Note: the PDK is modified. The flow below ran on ASAP7 with modified .lib files, in which the cells' delays, pin capacitances and power were randomly rescaled. The results are therefore not those of the original ASAP7. The other PDK files (.lef, .gds, wire RC) are unchanged.

[src/rtl/sap_wbus_reg.sv]
// Registered SAP W-bus: priority pick of one-hot drivers, narrow-source
// zero-extension, idle hold/zero, conflict flagging and a transfer counter.
module sap_wbus_reg #(
    parameter int DATA_W    = 8,
    parameter int ADDR_W    = 4,
    parameter int NSRC      = 5,
    parameter bit HOLD_LAST = 1'b0,
    parameter int CNT_W     = 16,
    localparam int SRC_W    = (NSRC > 1) ? $clog2(NSRC) : 1
) (
    input  logic                   clk_i,
    input  logic                   rst_i,
    input  logic [NSRC*DATA_W-1:0] src_data_i,
    input  logic [NSRC-1:0]        src_en_i,
    input  logic [NSRC-1:0]        src_narrow_i,
    input  logic                   err_clr_i,
    output logic [DATA_W-1:0]      bus_out_o,
    output logic [ADDR_W-1:0]      mar_out_o,
    output logic                   bus_valid_o,
    output logic [SRC_W-1:0]       bus_src_o,
    output logic                   conflict_o,
    output logic                   err_sticky_o,
    output logic [CNT_W-1:0]       xfer_cnt_o
);

    logic [DATA_W-1:0] bus_q, bus_d;
    logic              valid_q, valid_d;
    logic [SRC_W-1:0]  src_q, src_d;
    logic              conf_q, conf_d;
    logic              err_q, err_d;
    logic [CNT_W-1:0]  cnt_q, cnt_d;

    logic [DATA_W-1:0] word;
    logic [SRC_W-1:0]  sel;
    logic              sel_narrow;
    logic              any_en;
    logic              multi_en;

    // Descending scan so the lowest set index wins.
    always_comb begin
        word       = '0;
        sel        = '0;
        sel_narrow = 1'b0;
        for (int i = NSRC - 1; i >= 0; i--) begin
            if (src_en_i[i]) begin
                word       = src_data_i[i*DATA_W +: DATA_W];
                sel        = SRC_W'(i);
                sel_narrow = src_narrow_i[i];
            end
        end
        if (sel_narrow) begin
            for (int b = ADDR_W; b < DATA_W; b++) begin
                word[b] = 1'b0;
            end
        end
    end

    assign any_en   = |src_en_i;
    assign multi_en = |(src_en_i & (src_en_i - NSRC'(1)));

    always_comb begin
        bus_d   = HOLD_LAST ? bus_q : '0;
        valid_d = 1'b0;
        src_d   = src_q;
        cnt_d   = cnt_q;
        conf_d  = multi_en;
        err_d   = err_q;
        if (any_en) begin
            bus_d   = word;
            valid_d = 1'b1;
            src_d   = sel;
            cnt_d   = cnt_q + CNT_W'(1);
        end
        if (multi_en) begin
            err_d = 1'b1;
        end else if (err_clr_i) begin
            err_d = 1'b0;
        end
    end

    always_ff @(posedge clk_i or posedge rst_i) begin
        if (rst_i) begin
            bus_q   <= '0;
            valid_q <= 1'b0;
            src_q   <= '0;
            conf_q  <= 1'b0;
            err_q   <= 1'b0;
            cnt_q   <= '0;
        end else begin
            bus_q   <= bus_d;
            valid_q <= valid_d;
            src_q   <= src_d;
            conf_q  <= conf_d;
            err_q   <= err_d;
            cnt_q   <= cnt_d;
        end
    end

    assign bus_out_o    = bus_q;
    assign mar_out_o    = bus_q[ADDR_W-1:0];
    assign bus_valid_o  = valid_q;
    assign bus_src_o    = src_q;
    assign conflict_o   = conf_q;
    assign err_sticky_o = err_q;
    assign xfer_cnt_o   = cnt_q;

endmodule

[config.mk]
export PLATFORM = asap7
export DESIGN_NAME = sap_wbus_reg
export DESIGN_NICKNAME = d
export VERILOG_FILES = /design/src/rtl/sap_wbus_reg.sv
export SDC_FILE = /design/constraint.sdc
export NUM_CORES = 1
export LEC_CHECK = 0
export BUFFER_PORTS_ARGS = -buffer_cell BUFx3_ASAP7_75t_R
export CAP_MARGIN = 20
export CORE_MARGIN = 1
export CORE_UTILIZATION = 49
export CORNER = TC
export CTS_CLUSTER_DIAMETER = 30
export DETAILED_ROUTE_END_ITERATION = 12
export GPL_TIMING_DRIVEN = 1
export PLACE_DENSITY_LB_ADDON = 0.05
export SETUP_SLACK_MARGIN = 2.0
export SYNTH_ARGS = -nofsm -noshare
export SYNTH_HDL_FRONTEND = slang
export SYNTH_SLANG_ARGS = --single-unit
export TC_NLDM_LIB_FILES = /design/modified/asap7sc7p5t_AO_RVT_TT_nldm_211120.lib /design/modified/asap7sc7p5t_INVBUF_RVT_TT_nldm_220122.lib /design/modified/asap7sc7p5t_OA_RVT_TT_nldm_211120.lib /design/modified/asap7sc7p5t_SIMPLE_RVT_TT_nldm_211120.lib /design/modified/asap7sc7p5t_SEQ_RVT_TT_nldm_220123.lib
[constraint.sdc]
# times in ps, capacitances in fF
create_clock -name clk_i -period 478 [get_ports clk_i]
set_clock_uncertainty 20 [all_clocks]
set_input_delay 23.9 -clock clk_i [delete_from_list [all_inputs] [get_ports clk_i]]
set_output_delay 23.9 -clock clk_i [all_outputs]
set_load 0.5 [all_outputs]
[asap7_excerpts/config.mk]
# Excerpt of asap7/config.mk
# A value set with ?= is a default, which the design's own settings replace.
export DONT_USE_CELLS          = *x1p*_ASAP7* *xp*_ASAP7*
export DONT_USE_CELLS          += SDF* ICG*
export PLACE_DENSITY ?= 0.60
export MIN_ROUTING_LAYER       ?= M2
export MIN_CLK_ROUTING_LAYER   ?= M4
export MAX_ROUTING_LAYER       ?= M7
[asap7_excerpts/tech.lef]
# Excerpt of asap7/lef/asap7_tech_1x_201209.lef
LAYER M2
  TYPE ROUTING ;
  DIRECTION HORIZONTAL ;
  WIDTH 0.018 ;
  PITCH 0.045 0.036 ;
END M2
LAYER M3
  TYPE ROUTING ;
  DIRECTION VERTICAL ;
  PITCH 0.036 ;
  WIDTH 0.018 ;
END M3
LAYER M4
  TYPE ROUTING ;
  DIRECTION HORIZONTAL ;
  PITCH 0.048 ;
  WIDTH 0.024 ;
END M4
LAYER M5
  TYPE ROUTING ;
  DIRECTION VERTICAL ;
  PITCH 0.048 ;
  WIDTH 0.024 ;
END M5
LAYER M6
  TYPE ROUTING ;
  DIRECTION HORIZONTAL ;
  PITCH 0.064 ;
  WIDTH 0.032 ;
END M6
LAYER M7
  TYPE ROUTING ;
  DIRECTION VERTICAL ;
  PITCH 0.064 ;
  WIDTH 0.032 ;
  TYPE ROUTING ;
  DIRECTION VERTICAL ;
END M7
# Excerpt of asap7/lef/asap7sc7p5t_28_R_1x_220121a.lef
SITE asap7sc7p5t
  CLASS CORE ;
  SIZE 0.054 BY 0.270 ;
END asap7sc7p5t
[asap7_excerpts/setRC.tcl]
# Excerpt of asap7/setRC.tcl
# Resistance in kohm and capacitance in fF, per um of wire. Final timing uses extracted values instead.
set_layer_rc -layer M2 -resistance 4.62311E-02 -capacitance 1.84542E-01
set_layer_rc -layer M3 -resistance 3.63251E-02 -capacitance 1.53955E-01
set_layer_rc -layer M4 -resistance 2.03083E-02 -capacitance 1.89434E-01
set_layer_rc -layer M5 -resistance 1.93005E-02 -capacitance 1.71593E-01
set_layer_rc -layer M6 -resistance 1.18619E-02 -capacitance 1.76146E-01
set_layer_rc -layer M7 -resistance 1.25311E-02 -capacitance 1.47030E-01
set_wire_rc -signal -resistance 3.23151E-02 -capacitance 1.73323E-01
set_wire_rc -clock -resistance 5.13971E-02 -capacitance 1.44549E-01
[asap7_excerpts/modified/cells.lib]
/* Modified .lib (not the original ASAP7 values) */
/* Excerpt of the modified library that the flow read. It holds, for a selection of cell families,
   the type with the most instances after synthesis. Some cells of the worst setup path after
   synthesis are included. Delay tables are given for some arcs of that path, cut to the rows and
   columns near its slews and loads. Where several tables fit an arc's edges, the slowest sets its
   delay; tables that set no delay on this path are left out. The other tables are samples, cut to
   their first index points. All files have the units and conditions of the first. Other cells,
   attributes and tables are omitted. */
/* /design/modified/asap7sc7p5t_AO_RVT_TT_nldm_211120.lib (modified) */
library (asap7sc7p5t_AO_RVT_TT_nldm_211120) {
  delay_model : table_lookup;
  capacitive_load_unit (1,ff);
  leakage_power_unit : "1pW";
  time_unit : "1ps";
  voltage_unit : "1V";
  nom_voltage : 0.7;
  lu_table_template (delay_template_7x7_x1) {
    variable_1 : input_net_transition;
    variable_2 : total_output_net_capacitance;
  }
  cell (AO21x1_ASAP7_75t_R) {
    area : 0.08748;
    leakage_power () {
      value : 82.5064;
    }
    pin (Y) {
      direction : output;
      function : "(A1 * A2) + (B)";
      timing () {
        related_pin : "A1";
        timing_sense : positive_unate;
        timing_type : combinational;
        cell_rise (delay_template_7x7_x1) {
          index_1 ("5, 10, 20");
          index_2 ("0.72, 1.44, 2.88");
          values ( \
            "21.877, 26.171, 33.9734", \
            "23.3307, 27.6225, 35.4179", \
            "26.0009, 30.2973, 38.1085" \
          );
        }
      }
    }
    pin (A1) {
      direction : input;
      capacitance : 0.461501;
    }
    pin (A2) {
      direction : input;
      capacitance : 0.473117;
    }
    pin (B) {
      direction : input;
      capacitance : 0.473712;
    }
  }
}
/* /design/modified/asap7sc7p5t_INVBUF_RVT_TT_nldm_220122.lib (modified) */
library (asap7sc7p5t_INVBUF_RVT_TT_nldm_211120) {
  lu_table_template (delay_template_7x7_x1) {
    variable_1 : input_net_transition;
    variable_2 : total_output_net_capacitance;
  }
  power_lut_template (power_template_7x7_x1) {
    variable_1 : input_transition_time;
    variable_2 : total_output_net_capacitance;
  }
  cell (BUFx2_ASAP7_75t_R) {
    area : 0.0729;
    leakage_power () {
      value : 47.7491;
    }
    pin (Y) {
      direction : output;
      function : "A";
      timing () {
        related_pin : "A";
        timing_sense : positive_unate;
        timing_type : combinational;
        cell_rise (delay_template_7x7_x1) {
          index_1 ("5, 10, 20");
          index_2 ("1.44, 2.88");
          values ( \
            "30.5076, 36.4806", \
            "33.71, 39.5575", \
            "39.5297, 45.4167" \
          );
        }
      }
    }
    pin (A) {
      direction : input;
      capacitance : 0.539622;
    }
  }
  cell (INVx1_ASAP7_75t_R) {
    area : 0.04374;
    leakage_power () {
      value : 33.2532;
    }
    pin (Y) {
      direction : output;
      function : "!A";
      timing () {
        related_pin : "A";
        timing_sense : negative_unate;
        timing_type : combinational;
        cell_rise (delay_template_7x7_x1) {
          index_1 ("5, 10");
          index_2 ("0.72, 1.44");
          values ( \
            "11.9494, 17.0254", \
            "15.0499, 20.0955" \
          );
        }
      }
      internal_power () {
        related_pin : "A";
        rise_power (power_template_7x7_x1) {
          index_1 ("5, 10, 20");
          index_2 ("0.72, 1.44, 2.88");
          values ( \
            "0.0923978, 0.0948153, 0.0964486", \
            "0.0883401, 0.0906209, 0.0913193", \
            "0.0869174, 0.0883591, 0.0912251" \
          );
        }
      }
    }
    pin (A) {
      direction : input;
      capacitance : 0.51454;
    }
  }
}
/* /design/modified/asap7sc7p5t_OA_RVT_TT_nldm_211120.lib (modified) */
library (asap7sc7p5t_OA_RVT_TT_nldm_211120) {
  lu_table_template (delay_template_7x7_x1) {
    variable_1 : input_net_transition;
    variable_2 : total_output_net_capacitance;
  }
  cell (OA21x2_ASAP7_75t_R) {
    area : 0.10206;
    leakage_power () {
      value : 128.032;
    }
    pin (Y) {
      direction : output;
      function : "(A1 * B) + (A2 * B)";
      timing () {
        related_pin : "A1";
        timing_sense : positive_unate;
        timing_type : combinational;
        cell_rise (delay_template_7x7_x1) {
          index_1 ("5, 10, 20");
          index_2 ("1.44, 2.88");
          values ( \
            "32.6041, 38.3047", \
            "34.955, 40.6517", \
            "40.0718, 45.6821" \
          );
        }
      }
    }
    pin (A1) {
      direction : input;
      capacitance : 0.521403;
    }
    pin (A2) {
      direction : input;
      capacitance : 0.549798;
    }
    pin (B) {
      direction : input;
      capacitance : 0.538295;
    }
  }
}
/* /design/modified/asap7sc7p5t_SIMPLE_RVT_TT_nldm_211120.lib (modified) */
library (asap7sc7p5t_SIMPLE_RVT_TT_nldm_211120) {
  lu_table_template (delay_template_7x7_x1) {
    variable_1 : input_net_transition;
    variable_2 : total_output_net_capacitance;
  }
  power_lut_template (power_template_7x7_x1) {
    variable_1 : input_transition_time;
    variable_2 : total_output_net_capacitance;
  }
  cell (AND3x1_ASAP7_75t_R) {
    area : 0.08748;
    leakage_power () {
      value : 76.5776;
    }
    pin (Y) {
      direction : output;
      function : "(A * B * C)";
      timing () {
        related_pin : "A";
        timing_sense : positive_unate;
        timing_type : combinational;
        cell_rise (delay_template_7x7_x1) {
          index_1 ("5, 10, 20");
          index_2 ("0.72, 1.44, 2.88");
          values ( \
            "24.0935, 28.2542, 35.3696", \
            "25.5189, 29.7316, 36.7653", \
            "28.6716, 32.7632, 39.8662" \
          );
        }
      }
    }
    pin (A) {
      direction : input;
      capacitance : 0.589755;
    }
    pin (B) {
      direction : input;
      capacitance : 0.553015;
    }
    pin (C) {
      direction : input;
      capacitance : 0.55229;
    }
  }
  cell (MAJx2_ASAP7_75t_R) {
    area : 0.13122;
    leakage_power () {
      value : 78.6564;
    }
    pin (Y) {
      direction : output;
      function : "(A * B) + (A * C) + (B * C)";
      timing () {
        related_pin : "A";
        timing_sense : positive_unate;
        timing_type : combinational;
        cell_rise (delay_template_7x7_x1) {
          index_1 ("5, 10, 20");
          index_2 ("1.44, 2.88");
          values ( \
            "36.4169, 42.8789", \
            "38.8958, 45.345", \
            "44.3317, 50.7556" \
          );
        }
      }
    }
    pin (A) {
      direction : input;
      capacitance : 0.669332;
    }
    pin (B) {
      direction : input;
      capacitance : 1.26304;
    }
    pin (C) {
      direction : input;
      capacitance : 1.07409;
    }
  }
  cell (NAND2x2_ASAP7_75t_R) {
    area : 0.1458;
    leakage_power () {
      value : 85.7614;
    }
    pin (Y) {
      direction : output;
      function : "(!A) + (!B)";
      timing () {
        related_pin : "A";
        timing_sense : negative_unate;
        timing_type : combinational;
        cell_rise (delay_template_7x7_x1) {
          index_1 ("5, 10, 20");
          index_2 ("1.44, 2.88, 5.76");
          values ( \
            "17.1113, 22.1512, 31.6388", \
            "19.9225, 24.8937, 34.6774", \
            "25.9725, 31.0254, 40.7296" \
          );
        }
      }
    }
    pin (A) {
      direction : input;
      capacitance : 1.78751;
    }
    pin (B) {
      direction : input;
      capacitance : 1.89675;
    }
  }
  cell (NOR2x1_ASAP7_75t_R) {
    area : 0.08748;
    leakage_power () {
      value : 58.2646;
    }
    pin (Y) {
      direction : output;
      function : "(!A * !B)";
      timing () {
        related_pin : "A";
        timing_sense : negative_unate;
        timing_type : combinational;
        cell_rise (delay_template_7x7_x1) {
          index_1 ("5, 10, 20");
          index_2 ("0.72, 1.44");
          values ( \
            "10.1608, 13.2324", \
            "11.8069, 14.9027", \
            "14.4205, 17.8654" \
          );
        }
      }
    }
    pin (A) {
      direction : input;
      capacitance : 0.951292;
    }
    pin (B) {
      direction : input;
      capacitance : 0.966321;
    }
  }
  cell (OR3x1_ASAP7_75t_R) {
    area : 0.08748;
    leakage_power () {
      value : 50.3811;
    }
    pin (Y) {
      direction : output;
      function : "(A) + (B) + (C)";
      timing () {
        related_pin : "C";
        timing_sense : positive_unate;
        timing_type : combinational;
        cell_fall (delay_template_7x7_x1) {
          index_1 ("20, 40");
          index_2 ("2.88, 5.76, 11.52");
          values ( \
            "73.6306, 92.2664, 126.901", \
            "80.444, 99.0273, 133.733" \
          );
        }
      }
    }
    pin (A) {
      direction : input;
      capacitance : 0.644745;
    }
    pin (B) {
      direction : input;
      capacitance : 0.602838;
    }
    pin (C) {
      direction : input;
      capacitance : 0.603149;
    }
  }
  cell (OR5x1_ASAP7_75t_R) {
    area : 0.11664;
    pin (Y) {
      direction : output;
      function : "(A) + (B) + (C) + (D) + (E)";
      timing () {
        related_pin : "E";
        timing_sense : positive_unate;
        timing_type : combinational;
        cell_fall (delay_template_7x7_x1) {
          index_1 ("20, 40, 80, 160");
          index_2 ("0.72, 1.44");
          values ( \
            "87.6308, 95.823", \
            "93.4782, 101.695", \
            "102.252, 110.621", \
            "113.518, 122.273" \
          );
        }
      }
    }
    pin (A) {
      direction : input;
      capacitance : 0.56316;
    }
    pin (B) {
      direction : input;
      capacitance : 0.511937;
    }
    pin (C) {
      direction : input;
      capacitance : 0.510127;
    }
    pin (D) {
      direction : input;
      capacitance : 0.510813;
    }
    pin (E) {
      direction : input;
      capacitance : 0.551479;
    }
  }
  cell (TIEHIx1_ASAP7_75t_R) {
    area : 0.04374;
    leakage_power () {
      value : 0.464721;
    }
    pin (H) {
      direction : output;
      function : "1";
    }
  }
  cell (XNOR2x2_ASAP7_75t_R) {
    area : 0.16038;
    leakage_power () {
      value : 85.1533;
    }
    pin (Y) {
      direction : output;
      function : "(A * B) + (!A * !B)";
      timing () {
        related_pin : "B";
        timing_sense : negative_unate;
        timing_type : combinational;
        when : "!A";
        cell_rise (delay_template_7x7_x1) {
          index_1 ("20, 40");
          index_2 ("1.44, 2.88");
          values ( \
            "38.6122, 42.5123", \
            "44.4494, 48.346" \
          );
        }
      }
      internal_power () {
        related_pin : "B";
        when : "!A";
        rise_power (power_template_7x7_x1) {
          index_1 ("5, 10");
          index_2 ("1.44, 2.88");
          values ( \
            "0.504382, 0.512455", \
            "0.500304, 0.508042" \
          );
        }
      }
    }
    pin (A) {
      direction : input;
      capacitance : 1.06992;
    }
    pin (B) {
      direction : input;
      capacitance : 1.03438;
    }
  }
}
/* /design/modified/asap7sc7p5t_SEQ_RVT_TT_nldm_220123.lib (modified) */
library (asap7sc7p5t_SEQ_RVT_TT_nldm_220123) {
  lu_table_template (delay_template_7x7) {
    variable_1 : input_net_transition;
    variable_2 : total_output_net_capacitance;
  }
  power_lut_template (passive_power_template_7x1) {
    variable_1 : input_transition_time;
  }
  cell (DFFASRHQNx1_ASAP7_75t_R) {
    area : 0.37908;
    leakage_power () {
      value : 109.651;
    }
    pin (QN) {
      direction : output;
      function : "IQN";
      timing () {
        related_pin : "CLK";
        timing_sense : non_unate;
        timing_type : rising_edge;
        cell_fall (delay_template_7x7) {
          index_1 ("5, 10, 20");
          index_2 ("1.44, 2.88");
          values ( \
            "87.7808, 101.496", \
            "90.3854, 104.108", \
            "95.4575, 109.182" \
          );
        }
      }
    }
    pin (CLK) {
      direction : input;
      capacitance : 0.430496;
      internal_power () {
        when : "(!D * !RESETN * !SETN * !QN)";
        rise_power (passive_power_template_7x1) {
          index_1 ("5, 10");
          values ( \
            "0.259004, 0.256185" \
          );
        }
      }
    }
    pin (D) {
      direction : input;
      capacitance : 0.522361;
    }
    pin (RESETN) {
      direction : input;
      capacitance : 0.688005;
    }
    pin (SETN) {
      direction : input;
      capacitance : 1.00389;
    }
    ff (IQN,IQNN) {
      clear : "!SETN";
      clocked_on : "CLK";
      next_state : "!D";
      preset : "!RESETN";
    }
  }
}
# results with the modified .lib
# Use of the excerpt's cells after synthesis
# synth_cell_usage
cell	n	total_area_um2
INVx1	35	1.531
DFFASRHQNx1	30	11.372
AND3x1	13	1.137
BUFx2	12	0.875
XNOR2x2	11	1.764
OR3x1	9	0.787
OA21x2	8	0.816
AO21x1	6	0.525
NOR2x1	6	0.525
OR5x1	3	0.350
NAND2x2	1	0.146
MAJx2	1	0.131
TIEHIx1	1	0.044
other types (18)	41	5.657
all cells	177	25.661

# Slew, load and delay along the worst setup path after synthesis
# No wires, ideal clock.
# synth_path_start
path_type	register to register
launch_clk_at_ps	0.0
# synth_arcs
cell	pins	edge_in_out	in_slew_ps	load_cap_fF	arc_delay_ps	out_arrival_ps
DFFASRHQNx1	CLK->QN	rise->fall	0.0	2.79	98.0	98.0
OR4x1	B->Y	fall->fall	56.6	0.60	80.6	178.6
OR3x1	C->Y	fall->fall	25.3	4.38	85.1	263.7
OR5x1	E->Y	fall->fall	65.8	0.92	101.4	365.1
XNOR2x2	B->Y	fall->rise	33.3	0.52	40.0	405.1
# synth_capture
arrival_ps	405.1
required_time_ps	427.8
slack_ps	22.6

# results with the modified .lib
==> metrics.txt <==
via/cell ratio 5.77; post-synthesis compound-gate area fraction 19.4%; Final TNS setup 0 ps; Worst-Skew Late Latency 94 ps; Pleak around 13 nW; Internal Pwr Total ~0.16 mW; Max Transition Viols Final 0; via count 2214; hold crit path type primary input to flop; final hold vios 0; Critical Path Fanout Max 7; synthesis warning total 1; Worst Max-Slew Pin Slew 204 ps; Switching Power roughly 0.077 mW; Max Buffers Root-to-Sink 2; largest family of logic cells by synthesized area compound AO/OA/AOI/OAI gates; H-tree Lvls 2; critical path capture point type flop; ANT cells 0; Crit Path Class flop to flop; Rel. slew slack 36.3%; Flop pwr share 36.2%; Worst Reg-to-Reg Cells 4; adder-cell share of the synthesized area 0.511%; first-pass GRT wire length 976 um; WL final 573 um; Yosys top cell area share 44.3%; Peak VDD IR 1.49 mV; Avg Inst Size Synth ~0.14 um2; top cell type by total area after synthesis DFFASRHQNx1; post-synthesis simple-gate area fraction 17.0%; combinational share of power roughly 44%; Unique masters post-synth 31; crit-path cells OR4x1, OR3x2, OR5x1, XNOR2x2; wire per inst around 1.5 um; total power draw roughly 0.24 mW; Critical R2R Launch xfer_cnt_o[7]$_DFFE_PP0P_; XOR/XNOR Fraction of Synth Area under 10%; Mapped Area 25.7 um2; Num Clock Sinks 30; vias in the first global route 2200; WP data required 532 ps; Initial Util 50.9%; Worst Path Arrival 518 ps; Buf/Inv on CP 0; fmax 2160 MHz; # nets final 384; Worst Hold End bus_src_o[1]$_DFFE_PP0P_; 1st-pass router iterations 3; Synth-to-Final Area Change 51.9%; Post-synth ARST share 100%; Post-CTS Setup Bufs 0; Most used DFF post-synth DFFASRHQNx1; reg2reg end xfer_cnt_o[12]$_DFFE_PP0P_; Die Y between 9 and 10 um; period utilization 97.0%; unrepaired setup endpoints after global routing false; pin count of the biggest net entering global routing 31; CTS Buf Count 5; io pins 87; switch share 32.2%; Die X a little over 9 um; share of cells above drive strength 1 53.6%; minimum clock period 464 ps; root buffer cell BUFx2; register bit total from synthesis 30; GRT Util Overall under 10%; Clk pwr share about a fifth; Core Box Area between 50 and 60 um2; GRT overflow 0; hold_sp src_en_i[4]; Synth area leaders DFFASRHQNx1 44%, XNOR2x2 6.9%, INVx1 6.0%; # setup viols final 0; max incr delay on CP 112 ps; initial DRC count 27; DR DRC count 0; critical path's slowest cell DFFASRHQNx1; I/O Buffers 86; register area share after synthesis between 40% and 50%; outcome completed; delay-heaviest family, CP simple AND/OR/NAND/NOR gates; Mapped Cells 177; CTS tree done; R2R setup slack 14 ps; Final HPWL DP 450 um; Worst-path clk slew 47 ps; Hold Path Depth 4; gpl congestion 0.543; post-route ant nets 0; Setup crit start kind flop; Pwr Density 6160 nW/um2; num rows 26; Max Cap Violations 0; die area 85.3 um2
metal layers:
metal | vias up | wire [um] | global-route usage [%]
M1 | 874 | - | -
M2 | 1121 | 181 | 16.4
M3 | 167 | 278 | 17.4
M4 | 52 | 74 | 5.37
M5 | 0 | 39 | 3.87
M6 | 0 | 0 | 0
M7 | - | 0 | 0
layout make-up:
class / instances / area (um2)
Sequential cell: 30 / 11.4
Tap cell: 52 / 1.52
Timing Repair Buffer: 133 / 11.0
Inverter: 35 / 1.55
Tie cell: 30 / 1.31
Clock buffer: 7 / 0.744
Clock inverter: 1 / 0.0437
Fill cell: 264 / 11.4
Multi-Input combinational cell: 96 / 11.4
sequential cells by signal, indices dropped and copies added (netlist names):
name and count:
err_sticky_o 1, bus_src_o 3, conflict_o 1, bus_valid_o 1
xfer_cnt_o 16, bus_out_o 8
kinds of logic (layout without fill, tap and decap cells):
group	count (synthesis)	in the layout
AOI/OAI and AO/OA	37	37
and+or+nand+nor	46	46
other	1	30
DFF	30	30
xor gates and xnor gates	12	12
adders and majority gates	1	1
buffers and inverters	50	176
cell usage in the layout (no fill, tap or decap), drive strengths merged:
master,n
MAJ,1
AO221,5
OR4,7
NOR2,6
AOI211,1
XNOR2,12
AO21,6
NOR3,1
TIEHI,30
INV,36
AND3,13
OAI21,1
OR5,3
AOI21,1
OA221,4
OA222,1
AO22,3
OR2,1
OAI22,1
OA21,8
AND4,1
OR3,9
BUF,140
DFFASRHQN,30
OA22,5
AND2,3
NAND2,2
OA211,1
timing repair:
action | 4_1_cts | 5_1_grt
hold buffers | 41 | 0
gates resized for setup | 0 | 1
hold endpoints to repair | 43 | 0
setup endpoints to repair | 0 | 1
metrics by stage:
step           std cells  util (%)  area, um2  setup WS, ps  hold slack (ps)
6_report             384      77.3       39.0          14.4             5.91
5_1_grt              384      77.3       39.0          8.63             4.39
4_1_cts              384      77.3       39.0          7.62             4.87
3_5_place_dp         335      69.8       35.2          18.0             41.3
3_3_place_gp         335      69.8       35.2          20.7             41.1
2_1_floorplan        206         -       26.9          22.6             13.2
worst max-delay path by stage:
stage,startpoint,depth (start not counted),endpoint,slack (ps)
global placement,xfer_cnt_o[7]$_DFFE_PP0P_,4,xfer_cnt_o[15]$_DFFE_PP0P_,21
global route,xfer_cnt_o[7]$_DFFE_PP0P_,4,xfer_cnt_o[12]$_DFFE_PP0P_,9
CTS,xfer_cnt_o[7]$_DFFE_PP0P_,4,xfer_cnt_o[12]$_DFFE_PP0P_,8
detailed placement,xfer_cnt_o[7]$_DFFE_PP0P_,4,xfer_cnt_o[12]$_DFFE_PP0P_,18
finish,xfer_cnt_o[7]$_DFFE_PP0P_,4,xfer_cnt_o[12]$_DFFE_PP0P_,14
floorplan,xfer_cnt_o[5]$_DFFE_PP0P_,4,xfer_cnt_o[12]$_DFFE_PP0P_,23
worst min-delay path, cell delays in order:
cell	delay [ps]
BUFx3	23
BUFx3	49
OA21x2	46
NOR2x1	10
power by group through the flow:
stage                     sequential (mW)  clock, mW  combinational, mW
final                              0.0869     0.0470              0.106
after global routing               0.0880     0.0497              0.112
after CTS                          0.0870     0.0473              0.106
after detailed placement           0.0891          0              0.100
after global placement             0.0892          0             0.0994
after floorplan                    0.0895          0             0.0626
cells in the mapped netlist (3+ instances only):
| master | number |
|---|---|
| INVx1 | 35 |
| DFFASRHQNx1 | 30 |
| AND3x1 | 13 |
| BUFx2 | 12 |
| XNOR2x2 | 11 |
| OR3x1 | 9 |
| OA21x2 | 8 |
| OR4x1 | 7 |
| AO21x1 | 6 |
| NOR2x1 | 6 |
| AO221x1 | 5 |
| OA22x2 | 5 |
| OA221x2 | 4 |
| AND2x2 | 3 |
| AO22x1 | 3 |
| BUFx6f | 3 |
| OR5x1 | 3 |
No activity file was read; power rests on OpenSTA's default activity.
